Note: the PDK is modified. The flow below ran on IHP SG13G2 with a modified .lib file, in which the cells' delays, pin capacitances and power were randomly rescaled. The results are therefore not those of the original IHP SG13G2. The other PDK files (.lef, .gds, wire RC) are unchanged.

**src/rtl/adpcm_pkg.sv**
```systemverilog
// adpcm_pkg: shared types and widths for the ADPCM nibble packer / UART transmitter
package adpcm_pkg;
    typedef enum logic [1:0] {IDLE, START, DATA, STOP} uart_state_t;
    localparam int NIBBLE_W = 4;
    localparam int BYTE_W = 8;
endpackage

```
**src/rtl/adpcm_nibble_uart_tx_if.sv**
```systemverilog
// adpcm_nibble_uart_tx_if: code input and UART status bundle between compressor side and transmitter
interface adpcm_nibble_uart_tx_if
    import adpcm_pkg::*;
#(
    parameter int FIFO_DEPTH = 4
) ();
    logic                        enable;
    logic                        enc_valid;
    logic [NIBBLE_W-1:0]         enc_pcm;
    logic                        tx;
    logic                        busy;
    logic                        overflow;
    logic [$clog2(FIFO_DEPTH):0] fifo_level;
    modport master (output enable, enc_valid, enc_pcm, input tx, busy, overflow, fifo_level);
    modport slave (input enable, enc_valid, enc_pcm, output tx, busy, overflow, fifo_level);
endinterface

```
**src/rtl/adpcm_nibble_uart_tx_sync_fifo.sv**
```systemverilog
// sync_fifo: single-clock byte FIFO with registered read data; a push while full only lands if a pop frees a slot
module sync_fifo #(
    parameter int WIDTH = 8,
    parameter int DEPTH = 4
) (
    input  logic                   clk,
    input  logic                   rst,
    input  logic                   push,
    input  logic                   pop,
    input  logic [WIDTH-1:0]       din,
    output logic [WIDTH-1:0]       dout,
    output logic                   full,
    output logic                   empty,
    output logic [$clog2(DEPTH):0] level
);
    localparam int AW = $clog2(DEPTH);
    localparam int LW = AW + 1;
    logic [WIDTH-1:0] mem_q [DEPTH];
    logic [AW-1:0]    wr_q, wr_d, rd_q, rd_d;
    logic [LW-1:0]    level_q, level_d;
    logic [WIDTH-1:0] dout_q, dout_d;
    logic             do_push, do_pop;
    assign full  = level_q == LW'(DEPTH);
    assign empty = level_q == '0;
    assign dout  = dout_q;
    assign level = level_q;
    // Qualify requests, advance pointers and occupancy, fetch the head on pop
    always_comb begin
        do_pop  = pop & ~empty;
        do_push = push & (~full | do_pop);
        wr_d    = do_push ? wr_q + AW'(1) : wr_q;
        rd_d    = do_pop ? rd_q + AW'(1) : rd_q;
        dout_d  = do_pop ? mem_q[rd_q] : dout_q;
        level_d = level_q + LW'(do_push) - LW'(do_pop);
    end
    // Storage array, no reset needed since occupancy gates every read
    always_ff @(posedge clk) begin
        if (do_push) mem_q[wr_q] <= din;
    end
    // Pointer, occupancy and read-data registers
    always_ff @(posedge clk) begin
        if (rst) begin
            wr_q    <= '0;
            rd_q    <= '0;
            level_q <= '0;
            dout_q  <= '0;
        end else begin
            wr_q    <= wr_d;
            rd_q    <= rd_d;
            level_q <= level_d;
            dout_q  <= dout_d;
        end
    end
endmodule

```
**src/rtl/adpcm_nibble_uart_tx.sv**
```systemverilog
// adpcm_nibble_uart_tx: packs ADPCM nibble pairs into bytes, queues them and sends 8N1 UART frames
module adpcm_nibble_uart_tx
    import adpcm_pkg::*;
#(
    parameter int CLK_DIV    = 16,
    parameter int FIFO_DEPTH = 4
) (
    input logic                    clk,
    input logic                    rst,
    adpcm_nibble_uart_tx_if.slave  bus
);
    localparam int BW = $clog2(CLK_DIV);
    logic                        valid_q, valid_d, half_q, half_d, push_q, push_d;
    logic [NIBBLE_W-1:0]         lo_q, lo_d;
    logic [BYTE_W-1:0]           byte_q, byte_d, shreg_q, shreg_d, fifo_dout;
    uart_state_t                 state_q, state_d;
    logic [BW-1:0]               baud_q, baud_d;
    logic [2:0]                  bit_q, bit_d;
    logic                        tx_q, tx_d, overflow_q, overflow_d;
    logic                        accept, pop, baud_end, full, empty;
    logic [$clog2(FIFO_DEPTH):0] level;
    sync_fifo #(.WIDTH(BYTE_W), .DEPTH(FIFO_DEPTH)) u_fifo (
        .clk(clk), .rst(rst), .push(push_q), .pop(pop), .din(byte_q),
        .dout(fifo_dout), .full(full), .empty(empty), .level(level)
    );
    assign bus.tx         = tx_q;
    assign bus.busy       = (state_q != IDLE) | ~empty;
    assign bus.overflow   = overflow_q;
    assign bus.fifo_level = level;
    // Rising-edge capture and nibble pairing; a completed byte is pushed one cycle later
    always_comb begin
        accept     = bus.enc_valid & ~valid_q & bus.enable;
        valid_d    = bus.enc_valid;
        half_d     = bus.enable & (half_q ^ accept);
        lo_d       = ~bus.enable ? '0 : (accept & ~half_q) ? bus.enc_pcm : lo_q;
        push_d     = accept & half_q;
        byte_d     = {bus.enc_pcm, lo_q};
        overflow_d = overflow_q | (push_q & full & ~pop);
    end
    // UART sequencing: start bit, eight data bits LSB first, stop bit, chaining straight into the next frame
    always_comb begin
        baud_end = baud_q == BW'(CLK_DIV - 1);
        state_d  = state_q;
        pop      = 1'b0;
        bit_d    = bit_q;
        shreg_d  = (state_q == START) ? fifo_dout : shreg_q;
        case (state_q)
            IDLE: if (!empty) begin
                pop     = 1'b1;
                state_d = START;
            end
            START: if (baud_end) begin
                state_d = DATA;
                bit_d   = '0;
            end
            DATA: if (baud_end) begin
                shreg_d = shreg_q >> 1;
                bit_d   = bit_q + 3'd1;
                state_d = (bit_q == 3'd7) ? STOP : DATA;
            end
            STOP: if (baud_end) begin
                pop     = ~empty;
                state_d = empty ? IDLE : START;
            end
            default: state_d = IDLE;
        endcase
        baud_d = (state_d != state_q || baud_end) ? '0 : baud_q + BW'(1);
        tx_d   = (state_q == START) ? 1'b0 : (state_q == DATA) ? shreg_q[0] : 1'b1;
    end
    // State registers; valid_q starts high so a level already present at reset exit is ignored
    always_ff @(posedge clk) begin
        if (rst) begin
            valid_q    <= 1'b1;
            half_q     <= 1'b0;
            lo_q       <= '0;
            push_q     <= 1'b0;
            byte_q     <= '0;
            state_q    <= IDLE;
            baud_q     <= '0;
            bit_q      <= '0;
            shreg_q    <= '0;
            tx_q       <= 1'b1;
            overflow_q <= 1'b0;
        end else begin
            valid_q    <= valid_d;
            half_q     <= half_d;
            lo_q       <= lo_d;
            push_q     <= push_d;
            byte_q     <= byte_d;
            state_q    <= state_d;
            baud_q     <= baud_d;
            bit_q      <= bit_d;
            shreg_q    <= shreg_d;
            tx_q       <= tx_d;
            overflow_q <= overflow_d;
        end
    end
endmodule

```
**src/flat_wrapper.sv**
```systemverilog
// flat-port wrapper written by rule: the top's interface ports become plain ports
module adpcm_nibble_uart_tx_flat import adpcm_pkg::*;
#(
    parameter int CLK_DIV    = 16,
    parameter int FIFO_DEPTH = 4
)
  (clk, rst, bus_enable, bus_enc_valid, bus_enc_pcm, bus_tx, bus_busy, bus_overflow, bus_fifo_level);
  adpcm_nibble_uart_tx_if #(.FIFO_DEPTH(FIFO_DEPTH)) bus_i ();
  input logic clk;
  input logic rst;
  input wire logic [$bits(bus_i.enable)-1:0] bus_enable;
  input wire logic [$bits(bus_i.enc_valid)-1:0] bus_enc_valid;
  input wire logic [$bits(bus_i.enc_pcm)-1:0] bus_enc_pcm;
  output wire logic [$bits(bus_i.tx)-1:0] bus_tx;
  output wire logic [$bits(bus_i.busy)-1:0] bus_busy;
  output wire logic [$bits(bus_i.overflow)-1:0] bus_overflow;
  output wire logic [$bits(bus_i.fifo_level)-1:0] bus_fifo_level;
  assign bus_i.enable = bus_enable;
  assign bus_i.enc_valid = bus_enc_valid;
  assign bus_i.enc_pcm = bus_enc_pcm;
  assign bus_tx = bus_i.tx;
  assign bus_busy = bus_i.busy;
  assign bus_overflow = bus_i.overflow;
  assign bus_fifo_level = bus_i.fifo_level;
  adpcm_nibble_uart_tx #(.CLK_DIV(CLK_DIV), .FIFO_DEPTH(FIFO_DEPTH)) u_core (.clk(clk), .rst(rst), .bus(bus_i));
endmodule
```
**config.mk**
```make
export PLATFORM = ihp-sg13g2
export DESIGN_NAME = adpcm_nibble_uart_tx_flat
export DESIGN_NICKNAME = d
export VERILOG_FILES = /design/src/rtl/adpcm_pkg.sv /design/src/rtl/adpcm_nibble_uart_tx_if.sv /design/src/rtl/adpcm_nibble_uart_tx_sync_fifo.sv /design/src/rtl/adpcm_nibble_uart_tx.sv /design/src/flat_wrapper.sv
export SDC_FILE = /design/constraint.sdc
export NUM_CORES = 1
export LEC_CHECK = 0
export BUFFER_PORTS_ARGS = -buffer_cell sg13g2_buf_1
export CORE_MARGIN = 22
export CORE_UTILIZATION = 35
export CTS_CLUSTER_SIZE = 5
export DETAILED_ROUTE_END_ITERATION = 10
export HOLD_SLACK_MARGIN = 0.08
export LIB_FILES = /design/modified/sg13g2_stdcell_typ_1p20V_25C.lib
export SETUP_SLACK_MARGIN = 0.05
export SYNTH_ARGS = -nofsm -noshare
export SYNTH_HDL_FRONTEND = slang
export SYNTH_SLANG_ARGS = --single-unit
export TNS_END_PERCENT = 5
```
**constraint.sdc**
```tcl
create_clock -name clk -period 1.76 [get_ports clk]
set_input_delay 0 -clock clk [delete_from_list [all_inputs] [get_ports clk]]
set_output_delay 0 -clock clk [all_outputs]
set_load 0.1 [all_outputs]
```
**ihp-sg13g2_excerpts/config.mk**
```make
# From ihp-sg13g2/config.mk (excerpt)
# A value set with ?= is a default, which the design's own settings replace.
export DONT_USE_CELLS += \
sg13g2_lgcp_1 \
sg13g2_sighold \
sg13g2_slgcp_1 \
sg13g2_dfrbp_2
export MIN_ROUTING_LAYER    ?= Metal2
export MAX_ROUTING_LAYER    ?= Metal5
```
**ihp-sg13g2_excerpts/tech.lef**
```lef
# From ihp-sg13g2/lef/sg13g2_tech.lef (excerpt)
LAYER Metal1
  TYPE ROUTING ;
  DIRECTION HORIZONTAL ;
  PITCH 0.42 ;
  WIDTH 0.16 ;
END Metal1
LAYER Metal2
  TYPE ROUTING ;
  DIRECTION VERTICAL ;
  PITCH 0.48 ;
  WIDTH 0.20 ;
END Metal2
LAYER Metal3
  TYPE ROUTING ;
  DIRECTION HORIZONTAL ;
  PITCH 0.42 ;
  WIDTH 0.20 ;
END Metal3
LAYER Metal4
  TYPE ROUTING ;
  DIRECTION VERTICAL ;
  PITCH 0.48 ;
  WIDTH 0.20 ;
END Metal4
LAYER Metal5
  TYPE ROUTING ;
  DIRECTION HORIZONTAL ;
  PITCH 0.42 ;
  WIDTH 0.20 ;
END Metal5
# From ihp-sg13g2/lef/sg13g2_stdcell.lef (excerpt)
SITE CoreSite
  CLASS CORE ;
  SIZE 0.48 BY 3.78 ;
END CoreSite
```
**ihp-sg13g2_excerpts/setRC.tcl**
```tcl
# From ihp-sg13g2/setRC.tcl (excerpt)
# Resistance in kohm and capacitance in pF, per um of wire. Final timing uses extracted values instead.
set_layer_rc -layer Metal2 -resistance 2.53519E-03 -capacitance 1.69121E-04
set_layer_rc -layer Metal3 -resistance 1.54329E-03 -capacitance 1.82832E-04
set_layer_rc -layer Metal4 -resistance 6.31424E-04 -capacitance 1.66454E-04
set_layer_rc -layer Metal5 -resistance 6.84051E-04 -capacitance 8.57431E-05
set_wire_rc -signal -resistance 2.07259E-03 -capacitance 1.73072E-04
set_wire_rc -clock -resistance 2.48603E-03 -capacitance 1.44812E-04
```
**ihp-sg13g2_excerpts/modified/cells.lib**
```liberty
/* modified .lib (not the original values) */
/* An excerpt, not the whole library; the values are the modified ones that the flow read. Cells:
   for some kinds of gate, the type with the most instances after synthesis (run 1). Some cells of
   the worst setup path after synthesis (run 1) are included. Some of that path's arcs have their
   delay table, with only the index points near the path's slews and loads. Of an arc's conditions,
   only those that set its delay on the path are kept. The other tables are samples, cut to their
   first index points. Everything else is left out. */
/* /design/modified/sg13g2_stdcell_typ_1p20V_25C.lib (modified) */
library (sg13g2_stdcell_typ_1p20V_25C) {
  delay_model : table_lookup;
  capacitive_load_unit (1,pf);
  leakage_power_unit : "1pW";
  time_unit : "1ns";
  voltage_unit : "1V";
  nom_voltage : 1.2;
  power_lut_template (POWER_7x7ds1) {
    variable_1 : input_transition_time;
    variable_2 : total_output_net_capacitance;
  }
  lu_table_template (TIMING_DELAY_7x7ds1) {
    variable_1 : input_net_transition;
    variable_2 : total_output_net_capacitance;
  }
  power_lut_template (passive_POWER_7x1ds1) {
    variable_1 : input_transition_time;
  }
  cell (sg13g2_a21oi_1) {
    area : 9.072;
    cell_leakage_power : 170.571;
    pin (Y) {
      direction : "output";
      function : "!((A1*A2)+B1)";
      internal_power () {
        related_pin : "B1";
        rise_power (POWER_7x7ds1) {
          index_1 ("0.0186, 0.0966");
          index_2 ("0.001, 0.0234");
          values ( \
            "0.00114649, 0.00137523", \
            "0.0011161, 0.00124801" \
          );
        }
      }
    }
    pin (A1) {
      direction : "input";
      capacitance : 0.00325503;
      rise_capacitance : 0.00322479;
      fall_capacitance : 0.00328527;
    }
    pin (A2) {
      direction : "input";
      capacitance : 0.00329345;
      rise_capacitance : 0.00334349;
      fall_capacitance : 0.00324341;
    }
    pin (B1) {
      direction : "input";
      capacitance : 0.00310855;
      rise_capacitance : 0.0031847;
      fall_capacitance : 0.00303241;
    }
  }
  cell (sg13g2_a21oi_2) {
    area : 14.5152;
    pin (Y) {
      direction : "output";
      function : "!((A1*A2)+B1)";
      timing () {
        related_pin : "A1";
        timing_sense : negative_unate;
        timing_type : combinational;
        cell_fall (TIMING_DELAY_7x7ds1) {
          index_1 ("0.0966, 0.174, 0.3294, 0.6408");
          index_2 ("0.001, 0.0468");
          values ( \
            "0.072008, 0.198496", \
            "0.0911518, 0.240113", \
            "0.117461, 0.30608", \
            "0.154135, 0.40438" \
          );
        }
      }
    }
    pin (A1) {
      direction : "input";
      capacitance : 0.00627808;
      rise_capacitance : 0.00621876;
      fall_capacitance : 0.0063374;
    }
    pin (A2) {
      direction : "input";
      capacitance : 0.0065667;
      rise_capacitance : 0.00666507;
      fall_capacitance : 0.00646834;
    }
    pin (B1) {
      direction : "input";
      capacitance : 0.00609132;
      rise_capacitance : 0.00624418;
      fall_capacitance : 0.00593844;
    }
  }
  cell (sg13g2_and2_1) {
    area : 9.072;
    cell_leakage_power : 268.34;
    pin (X) {
      direction : "output";
      function : "(A*B)";
      timing () {
        related_pin : "A";
        timing_sense : positive_unate;
        timing_type : combinational;
        cell_rise (TIMING_DELAY_7x7ds1) {
          index_1 ("0.0186, 0.0966");
          index_2 ("0.001, 0.0234, 0.039");
          values ( \
            "0.0934795, 0.190466, 0.252087", \
            "0.138867, 0.237225, 0.29874" \
          );
        }
      }
    }
    pin (A) {
      direction : "input";
      capacitance : 0.00266969;
      rise_capacitance : 0.00267159;
      fall_capacitance : 0.00266778;
    }
    pin (B) {
      direction : "input";
      capacitance : 0.00266293;
      rise_capacitance : 0.00271897;
      fall_capacitance : 0.00260688;
    }
  }
  cell (sg13g2_buf_1) {
    area : 7.2576;
    cell_leakage_power : 112.523;
    pin (X) {
      direction : "output";
      function : "A";
      timing () {
        related_pin : "A";
        timing_sense : positive_unate;
        timing_type : combinational;
        cell_rise (TIMING_DELAY_7x7ds1) {
          index_1 ("0.0186, 0.0966");
          index_2 ("0.001, 0.0234, 0.039");
          values ( \
            "0.0581501, 0.134919, 0.185902", \
            "0.0970799, 0.174597, 0.225664" \
          );
        }
      }
    }
    pin (A) {
      direction : "input";
      capacitance : 0.00178808;
      rise_capacitance : 0.00181126;
      fall_capacitance : 0.0017649;
    }
  }
  cell (sg13g2_dfrbpq_1) {
    area : 48.9888;
    cell_leakage_power : 1112.92;
    pin (Q) {
      direction : "output";
      function : "IQ";
      timing () {
        related_pin : "CLK";
        timing_sense : non_unate;
        timing_type : rising_edge;
        cell_rise (TIMING_DELAY_7x7ds1) {
          index_1 ("0.0186, 0.0966");
          index_2 ("0.108, 0.18");
          values ( \
            "0.547541, 0.786553", \
            "0.59312, 0.832285" \
          );
        }
      }
    }
    pin (CLK) {
      direction : "input";
      capacitance : 0.00204956;
      rise_capacitance : 0.00219732;
      fall_capacitance : 0.00187718;
      internal_power () {
        rise_power (passive_POWER_7x1ds1) {
          index_1 ("0.0186, 0.0966");
          values ( \
            "0.00574434, 0.00554346" \
          );
        }
      }
    }
    pin (D) {
      direction : "input";
      capacitance : 0.00105052;
      rise_capacitance : 0.00104305;
      fall_capacitance : 0.00105799;
    }
    pin (RESET_B) {
      direction : "input";
      capacitance : 0.00376413;
      rise_capacitance : 0.00377148;
      fall_capacitance : 0.003758;
    }
    ff (IQ,IQN) {
      clear : "RESET_B'";
      clocked_on : "CLK";
      next_state : "D";
    }
  }
  cell (sg13g2_inv_1) {
    area : 5.4432;
    cell_leakage_power : 102.695;
    pin (Y) {
      direction : "output";
      function : "!(A)";
      timing () {
        related_pin : "A";
        timing_sense : negative_unate;
        timing_type : combinational;
        cell_rise (TIMING_DELAY_7x7ds1) {
          index_1 ("0.0186, 0.0966, 0.174");
          index_2 ("0.001, 0.0234");
          values ( \
            "0.0281736, 0.116309", \
            "0.0545718, 0.174509", \
            "0.0677592, 0.220611" \
          );
        }
      }
    }
    pin (A) {
      direction : "input";
      capacitance : 0.00226529;
      rise_capacitance : 0.00230617;
      fall_capacitance : 0.00222441;
    }
  }
  cell (sg13g2_mux2_1) {
    area : 18.144;
    cell_leakage_power : 270.973;
    pin (X) {
      direction : "output";
      function : "(!S*A0)+(S*A1)";
      timing () {
        related_pin : "S";
        timing_sense : negative_unate;
        timing_type : combinational;
        when : "(A0 * !A1)";
        cell_rise (TIMING_DELAY_7x7ds1) {
          index_1 ("0.0966, 0.174, 0.3294");
          index_2 ("0.001, 0.0234, 0.039");
          values ( \
            "0.178636, 0.261851, 0.314287", \
            "0.203488, 0.286672, 0.339013", \
            "0.238762, 0.322022, 0.374438" \
          );
        }
      }
      internal_power () {
        related_pin : "S";
        rise_power (POWER_7x7ds1) {
          index_1 ("0.0186, 0.0966, 0.174");
          index_2 ("0.001, 0.0234");
          values ( \
            "0.00490146, 0.00510698", \
            "0.00485213, 0.00504723", \
            "0.00483528, 0.00499215" \
          );
        }
      }
    }
    pin (A0) {
      direction : "input";
      capacitance : 0.00319763;
      rise_capacitance : 0.00324646;
      fall_capacitance : 0.00314879;
    }
    pin (A1) {
      direction : "input";
      capacitance : 0.0033173;
      rise_capacitance : 0.00336594;
      fall_capacitance : 0.00326867;
    }
    pin (S) {
      direction : "input";
      capacitance : 0.00580786;
      rise_capacitance : 0.00586108;
      fall_capacitance : 0.00575463;
    }
  }
  cell (sg13g2_nand2_1) {
    area : 7.2576;
    cell_leakage_power : 131.618;
    pin (Y) {
      direction : "output";
      function : "!(A*B)";
    }
    pin (A) {
      direction : "input";
      capacitance : 0.00222217;
      rise_capacitance : 0.00225428;
      fall_capacitance : 0.00219005;
    }
    pin (B) {
      direction : "input";
      capacitance : 0.00229315;
      rise_capacitance : 0.00238394;
      fall_capacitance : 0.00220235;
    }
  }
  cell (sg13g2_nand2b_1) {
    area : 9.072;
    pin (Y) {
      direction : "output";
      function : "!(!A_N*B)";
      timing () {
        related_pin : "B";
        timing_sense : negative_unate;
        timing_type : combinational;
        cell_fall (TIMING_DELAY_7x7ds1) {
          index_1 ("0.174, 0.3294, 0.6408, 1.263");
          index_2 ("0.001, 0.0234");
          values ( \
            "0.0701461, 0.184913", \
            "0.087427, 0.232286", \
            "0.110554, 0.30621", \
            "0.143304, 0.416088" \
          );
        }
      }
    }
    pin (A_N) {
      direction : "input";
      capacitance : 0.00172648;
      rise_capacitance : 0.00174952;
      fall_capacitance : 0.00170344;
    }
    pin (B) {
      direction : "input";
      capacitance : 0.00232953;
      rise_capacitance : 0.00242066;
      fall_capacitance : 0.00223842;
    }
  }
  cell (sg13g2_nor2b_1) {
    area : 9.072;
    cell_leakage_power : 156.31;
    pin (Y) {
      direction : "output";
      function : "!(A+!B_N)";
    }
    pin (A) {
      direction : "input";
      capacitance : 0.00339124;
      rise_capacitance : 0.00347696;
      fall_capacitance : 0.00330551;
    }
    pin (B_N) {
      direction : "input";
      capacitance : 0.00262848;
      rise_capacitance : 0.00266351;
      fall_capacitance : 0.00259346;
    }
  }
  cell (sg13g2_nor3_2) {
    area : 16.3296;
    pin (Y) {
      direction : "output";
      function : "!(A+B+C)";
      timing () {
        related_pin : "C";
        timing_sense : negative_unate;
        timing_type : combinational;
        cell_rise (TIMING_DELAY_7x7ds1) {
          index_1 ("0.0966, 0.174");
          index_2 ("0.001, 0.0468, 0.078");
          values ( \
            "0.0702227, 0.285667, 0.424997", \
            "0.084629, 0.316582, 0.455854" \
          );
        }
      }
    }
    pin (A) {
      direction : "input";
      capacitance : 0.00668124;
      rise_capacitance : 0.00660494;
      fall_capacitance : 0.00675755;
    }
    pin (B) {
      direction : "input";
      capacitance : 0.00667209;
      rise_capacitance : 0.00667017;
      fall_capacitance : 0.00667399;
    }
    pin (C) {
      direction : "input";
      capacitance : 0.00646335;
      rise_capacitance : 0.00666205;
      fall_capacitance : 0.00626463;
    }
  }
  cell (sg13g2_o21ai_1) {
    area : 9.072;
    cell_leakage_power : 197.558;
    pin (Y) {
      direction : "output";
      function : "!((A1+A2)*B1)";
      timing () {
        related_pin : "A1";
        timing_sense : negative_unate;
        timing_type : combinational;
        cell_rise (TIMING_DELAY_7x7ds1) {
          index_1 ("0.0186, 0.0966, 0.174");
          index_2 ("0.001, 0.0234");
          values ( \
            "0.098257, 0.328732", \
            "0.140162, 0.376367", \
            "0.167409, 0.417135" \
          );
        }
      }
    }
    pin (A1) {
      direction : "input";
      capacitance : 0.00384357;
      rise_capacitance : 0.00394917;
      fall_capacitance : 0.00373797;
    }
    pin (A2) {
      direction : "input";
      capacitance : 0.00380828;
      rise_capacitance : 0.0040214;
      fall_capacitance : 0.00359517;
    }
    pin (B1) {
      direction : "input";
      capacitance : 0.00365898;
      rise_capacitance : 0.00376157;
      fall_capacitance : 0.00355639;
    }
  }
  cell (sg13g2_or3_1) {
    area : 12.7008;
    cell_leakage_power : 159.719;
    pin (X) {
      direction : "output";
      function : "(A+B+C)";
      timing () {
        related_pin : "A";
        timing_sense : positive_unate;
        timing_type : combinational;
        cell_rise (TIMING_DELAY_7x7ds1) {
          index_1 ("0.0186, 0.0966, 0.174");
          index_2 ("0.001, 0.0234, 0.039");
          values ( \
            "0.0723032, 0.148061, 0.197016", \
            "0.118095, 0.194294, 0.243205", \
            "0.149228, 0.22665, 0.275518" \
          );
        }
      }
    }
    pin (A) {
      direction : "input";
      capacitance : 0.00236075;
      rise_capacitance : 0.00237038;
      fall_capacitance : 0.00235113;
    }
    pin (B) {
      direction : "input";
      capacitance : 0.00230014;
      rise_capacitance : 0.00233359;
      fall_capacitance : 0.0022667;
    }
    pin (C) {
      direction : "input";
      capacitance : 0.0021868;
      rise_capacitance : 0.00227444;
      fall_capacitance : 0.00209917;
    }
  }
  cell (sg13g2_tiehi) {
    area : 7.2576;
    cell_leakage_power : 101.616;
    pin (L_HI) {
      direction : "output";
      function : "1";
    }
  }
  cell (sg13g2_xor2_1) {
    area : 14.5152;
    cell_leakage_power : 369.634;
    pin (X) {
      direction : "output";
      function : "(A^B)";
      timing () {
        related_pin : "A";
        timing_sense : non_unate;
        timing_type : combinational;
        cell_rise (TIMING_DELAY_7x7ds1) {
          index_1 ("0.0186, 0.0966, 0.174");
          index_2 ("0.001, 0.0234, 0.039");
          values ( \
            "0.085153, 0.276467, 0.407498", \
            "0.126642, 0.324462, 0.455919", \
            "0.152032, 0.364864, 0.497421" \
          );
        }
      }
    }
    pin (A) {
      direction : "input";
      capacitance : 0.00568782;
      rise_capacitance : 0.00575551;
      fall_capacitance : 0.00562011;
    }
    pin (B) {
      direction : "input";
      capacitance : 0.00508425;
      rise_capacitance : 0.0051646;
      fall_capacitance : 0.00500391;
    }
  }
}
```
(results with the modified .lib)
## Cells and area after synthesis (run 1), for the excerpt's cell types

Instances and area:

| library cell | count | total area (um^2) |
|---|---|---|
| dfrbpq_1 | 81 | 3,968.1 |
| mux2_1 | 38 | 689.5 |
| a21oi_1 | 28 | 254.0 |
| nand2_1 | 24 | 174.2 |
| nand2b_1 | 14 | 127.0 |
| nor2b_1 | 14 | 127.0 |
| and2_1 | 11 | 99.8 |
| inv_1 | 10 | 54.4 |
| buf_1 | 9 | 65.3 |
| o21ai_1 | 7 | 63.5 |
| a21oi_2 | 4 | 58.1 |
| xor2_1 | 4 | 58.1 |
| or3_1 | 2 | 25.4 |
| nor3_2 | 1 | 16.3 |
| tiehi | 1 | 7.3 |
| other types (18) | 73 | 1,028.5 |
| all cells | 321 | 6,816.4 |

## Cell delays on the worst setup path before layout (run 1)

OpenSTA, ideal clock, no wires.

| launch | value |
|---|---|
| path type | reg-to-reg |
| launch clock arrival | 0.0000 ns |

Arcs:

| library cell | timing arc | transitions | input slew (ns) | load (pF) | arc delay (ns) | output arrival (ns) |
|---|---|---|---|---|---|---|
| dfrbpq_1 | CLK->Q | rise->rise | 0.0000 | 0.1104 | 0.5447 | 0.5447 |
| nand2b_1 | B->Y | rise->fall | 0.5424 | 0.0085 | 0.1632 | 0.7079 |
| nor3_2 | C->Y | fall->rise | 0.1165 | 0.0337 | 0.2309 | 0.9388 |
| a21oi_2 | A1->Y | rise->fall | 0.2747 | 0.0460 | 0.2800 | 1.2187 |
| mux2_1 | S->X | fall->rise | 0.2163 | 0.0010 | 0.2132 | 1.4320 |

| at the end point | value |
|---|---|
| arrival time | 1.4320 ns |
| data required time | 1.6163 ns |
| path slack | 0.1844 ns |

(results with the modified .lib)
==> results of run 1 <==
metrics by stage:
step                      hold slack, ns  setup slack [ns]  utilization (%)  std cells  area, µm²
after floorplan                  0.09702            0.1844                -        401       7397
after global placement            0.1832            0.2829            39.23        414       7432
after detailed placement          0.1858            0.2841            39.23        414       7432
after CTS                        0.09897            0.2651            44.43        452       8415
after global routing             0.09944            0.1661            44.43        452       8415
final                            0.09863            0.2643            44.43        452       8415
layout by cell type (no fill, tap or decap), drive strengths merged:
cell          n
a21o          5
a21oi        32
a221oi        2
a22oi         7
and2         11
and3          1
and4          1
buf          64
dfrbpq       81
dlygate4sd3   6
inv          10
mux2         38
mux4          8
nand2        24
nand2b       15
nand3         6
nand3b        5
nand4         4
nor2         10
nor2b        14
nor3         10
nor4          1
o21ai         7
or2           1
or3           2
tiehi        81
xnor2         2
xor2          4
registers in the layout, indices dropped and copies added (netlist names), 3 cells and up:
signal,count
u_core.shreg_q,8
u_core.bit_q,3
u_core.byte_q,8
u_core.lo_q,4
u_core.u_fifo.mem_q,32
u_core.u_fifo.level,3
u_core.u_fifo.dout,8
u_core.baud_q,4
kinds of logic after synthesis:
logic type / after synthesis / synth area share [%]
and+or+nand+nor: 105 / 14.11
DFF: 81 / 58.21
AOI/OAI and AO/OA: 53 / 7.982
muxes: 46 / 14.59
buffers and inverters: 29 / 3.727
xor gates and xnor gates: 6 / 1.278
other: 1 / 0.1065
layout make-up:
cell class / instances / area, µm² / area share, %
Timing Repair Buffer: 38 / 332.0 / 3.946
Sequential cell: 81 / 3968 / 47.15
Tie cell: 81 / 587.9 / 6.986
Multi-Input combinational cell: 210 / 2587 / 30.75
Clock buffer: 32 / 885.4 / 10.52
Inverter: 10 / 54.43 / 0.6468
final timing paths:
path               startpoint                   endpoint  slack [ns]  cells after the start
min reg2reg    u_core.lo_q[2]           u_core.byte_q[2]        0.32                      1
max reg2reg  u_core.baud_q[1]  u_core.u_fifo.mem_q[1][0]        0.26                      4
max          u_core.baud_q[1]  u_core.u_fifo.mem_q[1][0]        0.26                      4
min                bus_enable              u_core.half_q         0.1                      4
worst register-to-register path, stage by stage, from the launching register on:
cell	delay [ns]
dfrbpq_1	0.27
and4_1	0.29
nand2b_2	0.15
a21oi_2	0.36
mux2_1	0.29
repair_timing:
item,CTS,global route
hold buffers,6,0
hold endpoints to repair,12,0
gates resized for setup,0,0
power breakdown:
part	internal (µW)	total, µW	switching (µW)
combinational	199	582	384
clock	1200	1690	493
sequential	1350	1430	77.0
per-layer routing:
metal   global-route usage (%)  share of wire (%)  up-vias  wire, µm
Metal1                       -                  -     1366         -
Metal2                   10.04                 55     1080      5135
Metal3                   6.645                 44       17      4168
Metal4                       0               0.71        0        67
Metal5                       0                  0        -         0
==> impl_metrics.yaml, run 1 <==
outcome:
  status: "finished, violations left"
  violations: "fanout limit"
flow_run:
  maxCapViolations: 0
route:
  route.vias.total: 2463
  routed_via_density: 5.449
  final_antenna_net_count: 0
  first_pass_iters: 4
  drc: 0
  routedWlPerCell_um: 20.73
  drt_iter0_markers: 112
  wl_um: 9371
hold_path:
  hold_path.class: "input pin to register"
critical_path:
  critical_path.max_fanout: 8
  required_ns: 1.93
  end_kind: "register"
  worstSetupPathType: "register to register"
  cp_slowest_cell: "a21oi_2"
  crit_chain: "and4_1 -> nand2b_2 -> a21oi_2 -> mux2_1"
  critPathMaxStageDelay_ns: 0.36
  crit_arrival_ns: 1.67
  path_buf_inv: 0
  critPathTopFamily: "simple AND/OR/NAND/NOR gates"
  cp-start-kind: "register"
cts:
  clock_latency_ns: 0.31
  htree_num_levels: 4
  cts_buffers: 17
  cts_tree: "done"
  clock_sinks: 81
  cts_root_buf: "buf_8"
  cts_buffer_depth: 2
  clkTransAtPathRegs_ns: 0.03
  cts_setup_buffers: 0
timing:
  worst_pin_slew_ns: 0.5031
  hold_viol_final: 0
  fin_skew_ns: 0.003825
  slew-limit-headroom_pct: 79.93
  period_share_pct: 84.98
  tns_ns: 0
  grt_setup_unrepaired: "no"
  fanout_violations: 1
  slew_violations: 0
  finalCriticalPeriod_ns: 1.496
  fmax_mhz: 668.6
  setup_viol: 0
synth:
  ys_seq_area_share_pct: 58.21
  synthTopCellsByArea: "dfrbpq_1, mux2_1, mux4_1, a21oi_1, nand2_1"
  yosysUniqueCellTypes: 33
  synth_most_common_cell: "dfrbpq_1"
  synth_top_cell_by_area: "dfrbpq_1"
  netlist_top_cells_count: "dfrbpq_1, mux2_1, a21oi_1, nand2_1"
  syn_area_per_cell_um2: 21.24
  yosysWarnings: 1
  synthCells: 321
  ys.flop_type: "dfrbpq_1"
  syn-cell-area_um2: 6817
  ys_ff_latch: 81
  yosysTopAreaCellShare_pct: 58.21
global_routing:
  grt_overflow_total: 0
  grt_max_degree: 17
  grt_use_total_pct: 4.076
  grt_pass1_vias: 2602
  grt_pass1_wl_um: 15670
  antenna_found_initial: 0
layout:
  diodes: 0
  area_delta_synth_final_pct: 23.45
  layout.nets: 447
  drive_gt1_share_pct: 9.071
  fill_cells: 1081
floorplan:
  die_h_um: 183.6
  io_pins: 14
  n_tap_cell: 0
  core.rowCount: 36
  initial_core_util_pct: 35.99
  die_x_um: 183.6
  dieArea_um2: 33690
  core_area_um2: 18940
placed_design:
  dp_hpwl_um: 6981
  port_buffers: 13
  place_congestion: 0.4771
power:
  ir_worst_vdd_uv: 4551
  power_density_nw_per_um2: 439.8
  power.total_uw: 3701
  leakagePower_uw: 1.225
Note: power is estimated with default switching activity, not from simulation.
==> run 2, diff against run 1 <==
==> constraint.sdc (replaced) <==
create_clock -name clk -period 1.4 [get_ports clk]
set_input_delay 0 -clock clk [delete_from_list [all_inputs] [get_ports clk]]
set_output_delay 0 -clock clk [all_outputs]
set_load 0.1 [all_outputs]
(results with the modified .lib)
==> impl_metrics.yaml, run 2 (same netlist as run 1, synthesis figures left out) <==
hold_path:
  hp-start: "bus_enable"
  hold_path.class: "input pin to register"
layout:
  largest_reg_flops: 32
  layout_commonest_cell: "tiehi"
  area_delta_synth_final_pct: 27.76
  seq_area_um2: 3981
  instances_no_fill: 474
  final_cell_mix: "tiehi, dfrbpq_1, mux2_1, buf_1, a21oi_1"
  drive_gt1_share_pct: 14.14
  fill_cells: 1103
  regMostFlops: "u_core.u_fifo.mem_q"
  layout.nets: 469
  diodes: 0
  multi_input_area_um2: 2596
route:
  final_antenna_net_count: 0
  metal4_length_um: 92
  drt_iter0_markers: 99
  drc: 0
  routed_via_density: 5.329
  metal3_wirelength_um: 4177
  routedWlPerCell_um: 20.78
  wl_um: 9848
  metal2_length_um: 5578
  route.vias.total: 2526
  first_pass_iters: 4
cts:
  clock_sinks: 81
  cts_root_buf: "buf_8"
  cts_buffers: 17
  htree_num_levels: 4
  cts_buffer_depth: 2
  clock_latency_ns: 0.31
  cts_tree: "done"
  clkTransAtPathRegs_ns: 0.03
placed_design:
  port_buffers: 13
  dp_cells: 426
  dp_hpwl_um: 7298
  place_congestion: 0.4764
outcome:
  violations: "fanout limit"
  status: "finished, violations left"
critical_path:
  startpoint: "u_core.baud_q[1]"
  cp-start-kind: "register"
  r2r-start: "u_core.baud_q[1]"
  critical_path.max_fanout: 8
  required_ns: 1.57
  end_kind: "register"
  worstSetupPathType: "register to register"
  crit_arrival_ns: 1.50
floorplan:
  dieArea_um2: 33690
  initial_core_util_pct: 35.99
  die_x_um: 183.6
  io_pins: 14
  die_h_um: 183.6
  n_tap_cell: 0
  core.rowCount: 36
  core_area_um2: 18940
global_routing:
  grt_max_degree: 17
  grt_pass1_vias: 2683
  grt_use_total_pct: 4.167
  grt_pass1_wl_um: 16030
  grt_overflow_total: 0
  antenna_found_initial: 0
timing:
  period_share_pct: 94.99
  tns_ns: 0
  hold_viol_final: 0
  fanout_violations: 1
  fin_skew_ns: 0.003515
  grt_setup_unrepaired: "yes"
  finalCriticalPeriod_ns: 1.330
  slew-limit-headroom_pct: 80.14
  slew_violations: 0
  setup_viol: 0
  fmax_mhz: 751.9
  worst_pin_slew_ns: 0.4981
flow_run:
  maxCapViolations: 0
power:
  leakagePower_uw: 1.185
  power_density_nw_per_um2: 545.1
  ir_worst_vdd_uv: 3884
## run 2: cell count changes in the layout (fill, tap and decap cells not counted)
cell / before / now
buf_8: 1 / 7
nor2b_2: 0 / 2
buf_4: 0 / 1
dfrbpq_1: 81 / 74
dlygate4sd3_1: 6 / 5
nor2b_1: 14 / 12
buf_2: 16 / 25
dfrbpq_2: 0 / 7
buf_1: 31 / 38
and2_1: 11 / 10
and2_2: 0 / 1
## run 2: worst max-delay path, stage by stage (launching register included)
cell      delay (ns)
dfrbpq_2        0.25
and4_1          0.28
nand2b_2        0.12
buf_1           0.12
a21oi_2         0.09
buf_8           0.13
mux2_1          0.19
## run 2: final cells by class
class,instances,share of cell area [%]
repair buffers,60,6.937
clock buffers,32,10.17
tie cells,81,6.750
multi-input cells,210,29.81
flip-flops and latches,81,45.71
inverters,10,0.6250
## run 2: path summary, 6_finish.rpt
path / end / depth (start not counted) / slack, ns
min reg2reg: u_core.byte_q[1] / 1 / 0.32
min: u_core.lo_q[2] / 4 / 0.11
max: u_core.u_fifo.mem_q[2][3] / 6 / 0.07
max reg2reg: u_core.u_fifo.mem_q[2][3] / 6 / 0.07
## run 2: power by group
part           total [µW]  switching [µW]  internal (µW)
logic                 838             528            310
clock network        2130             624           1510
registers            1780            76.5           1700
## run 2: routing by layer
metal,part of all wire [%],track usage (%)
Metal5,0,0
Metal4,0.93,0
Metal3,42,6.666
Metal2,57,10.43
## run 2: metrics by stage
step / power, µW / cell area (µm²) / worst slack, ns / hold slack (ns) / util (%)
final: 4748 / 8709 / 0.07010 / 0.1067 / 45.98
after global routing: 4956 / 8709 / -0.002139 / 0.1092 / 45.98
after CTS: 4729 / 8513 / 0.008517 / 0.1010 / 44.94
after detailed placement: 2559 / 7533 / -0.003014 / 0.1872 / 39.77
after global placement: 2537 / 7533 / 0.02640 / 0.1874 / 39.77
after floorplan: 2413 / 7403 / 0.04338 / 0.09702 / -
## run 2: repair_timing
action / 4_1_cts / 5_1_grt
hold buffers: 5 / 0
gates resized for setup: 3 / 24
endpoints found under the setup margin: 38 / 56
pin swaps: 0 / 8
endpoints found under the hold margin: 10 / 0
setup buffers: 0 / 11
==> run 3, diff against run 2 <==
--- a/config.mk
+++ b/config.mk
@@ -12,6 +12,7 @@
 export DETAILED_ROUTE_END_ITERATION = 10
 export HOLD_SLACK_MARGIN = 0.08
 export LIB_FILES = /design/modified/sg13g2_stdcell_typ_1p20V_25C.lib
+export PLACE_DENSITY_LB_ADDON = 0.1
 export SETUP_SLACK_MARGIN = 0.05
 export SYNTH_ARGS = -nofsm -noshare
 export SYNTH_HDL_FRONTEND = slang
(results with the modified .lib)
==> impl_metrics.yaml, run 3 (same netlist as run 1, synthesis figures left out) <==
floorplan:
  io_pins: 14
  n_tap_cell: 0
  core_area_um2: 18940
  initial_core_util_pct: 35.99
  die_x_um: 183.6
  core.rowCount: 36
  dieArea_um2: 33690
  die_h_um: 183.6
route:
  metal2_length_um: 5578
  drt_iter0_markers: 70
  final_antenna_net_count: 0
  wl_um: 10290
  first_pass_iters: 4
  metal3_wirelength_um: 4683
  routed_via_density: 5.208
  drc: 0
  routedWlPerCell_um: 21.39
  metal4_length_um: 25
  route.vias.total: 2505
global_routing:
  grt_pass1_vias: 2736
  antenna_found_initial: 0
  grt_overflow_total: 0
  grt_max_degree: 17
  grt_pass1_wl_um: 16860
  grt_use_total_pct: 4.459
timing:
  period_share_pct: 93.86
  tns_ns: 0
  fanout_violations: 1
  setup_viol: 0
  hold_viol_final: 0
  finalCriticalPeriod_ns: 1.314
  worst_pin_slew_ns: 0.5000
  fmax_mhz: 761.0
  fin_skew_ns: 0.003187
  grt_setup_unrepaired: "yes"
  slew_violations: 0
  slew-limit-headroom_pct: 80.06
layout:
  area_delta_synth_final_pct: 27.97
  diodes: 0
  design_area_um2: 8724
  instances_no_fill: 481
  utilization_pct: 46.05
  final_cell_mix: "tiehi, dfrbpq_1, buf_1"
  layout.nets: 476
  drive_gt1_share_pct: 12.89
  layout_commonest_cell: "tiehi"
  largest_reg_flops: 32
  regMostFlops: "u_core.u_fifo.mem_q"
power:
  power_density_nw_per_um2: 554.0
  leakagePower_uw: 1.175
  ir_worst_vdd_uv: 20640
outcome:
  status: "finished, violations left"
  violations: "fanout limit"
critical_path:
  crit_arrival_ns: 1.48
  reg2reg_slack_ns: 0.09
  reg2reg_to: "u_core.baud_q[2]"
  cp-start-kind: "register"
  critical_path.max_fanout: 6
  r2r-start: "u_core.baud_q[0]"
  required_ns: 1.56
  worstSetupPathType: "register to register"
  startpoint: "u_core.baud_q[0]"
  end_kind: "register"
  worst-r2r-cell-count: 5
hold_path:
  hold_path_depth: 4
  holdPathEnd: "u_core.half_q"
  hold_path.class: "input pin to register"
  hp-start: "bus_enable"
placed_design:
  place_congestion: 0.4756
  port_buffers: 13
  placed_cell_area_um2: 7597
  dp_hpwl_um: 7892
  dp_cells: 435
flow_run:
  maxCapViolations: 0
cts:
  cts_root_buf: "buf_8"
  cts_buffer_depth: 2
  cts_buffers: 17
  clkTransAtPathRegs_ns: 0.03
  cts_tree: "done"
  clock_sinks: 81
  clock_latency_ns: 0.31
  htree_num_levels: 4
## run 3: layout make-up
class	instances	area, µm²
clock buffer	32	885.4
fill	1125	10220
timing repair buffer	67	629.6
multi-input combinational	210	2589
sequential	81	3977
tie	81	587.9
inverter	10	54.43
## run 3: report_power, final
part	switching (µW)	internal [µW]	total, µW
Combinational	558	374	932
Clock	635	1510	2140
Sequential	59.4	1700	1760
Total	1250	3580	4830
## run 3: worst max-delay path by stage
| stage | endpoint | slack [ns] | depth (start not counted) |
|---|---|---|---|
| floorplan | u_core.u_fifo.mem_q[0][0] | 0.04 | 4 |
| global placement | u_core.u_fifo.dout[7] | -0.04 | 7 |
| detailed placement | u_core.u_fifo.dout[5] | -0.06 | 7 |
| CTS | u_core.u_fifo.rd_q[0] | 0.02 | 7 |
| global route | u_core.baud_q[2] | -0.002 | 5 |
| finish | u_core.baud_q[2] | 0.09 | 5 |
## run 3: layer usage
layer	vias up	share of wire, %	GRT usage, %
Metal4	0	0.24	0
Metal3	12	46	7.542
Metal5	-	0	0
Metal2	1072	54	10.63
Metal1	1421	-	-
## run 3: repair_timing
action | CTS | global route
endpoints found under the setup margin | 18 | 57
endpoints found under the hold margin | 10 | 0
setup buffers | 2 | 7
resized for setup | 6 | 12
pin swaps | 2 | 4
cloned | 0 | 0
hold buffers | 5 | 0
## run 3: critical path, cell delays in order (launching register included)
cell	delay (ns)
dfrbpq_1	0.25
and4_1	0.23
buf_1	0.17
nand4_1	0.16
a21oi_1	0.25
nor3_1	0.09
## run 3: per-stage QoR
stage	total power [µW]	setup WS [ns]	hold slack [ns]
finish	4833	0.08593	0.1442
global route	5077	-0.001520	0.1840
CTS	4795	0.01545	0.1408
detailed placement	2583	-0.06028	0.1854
global placement	2572	-0.03571	0.1818
floorplan	2413	0.04338	0.09702
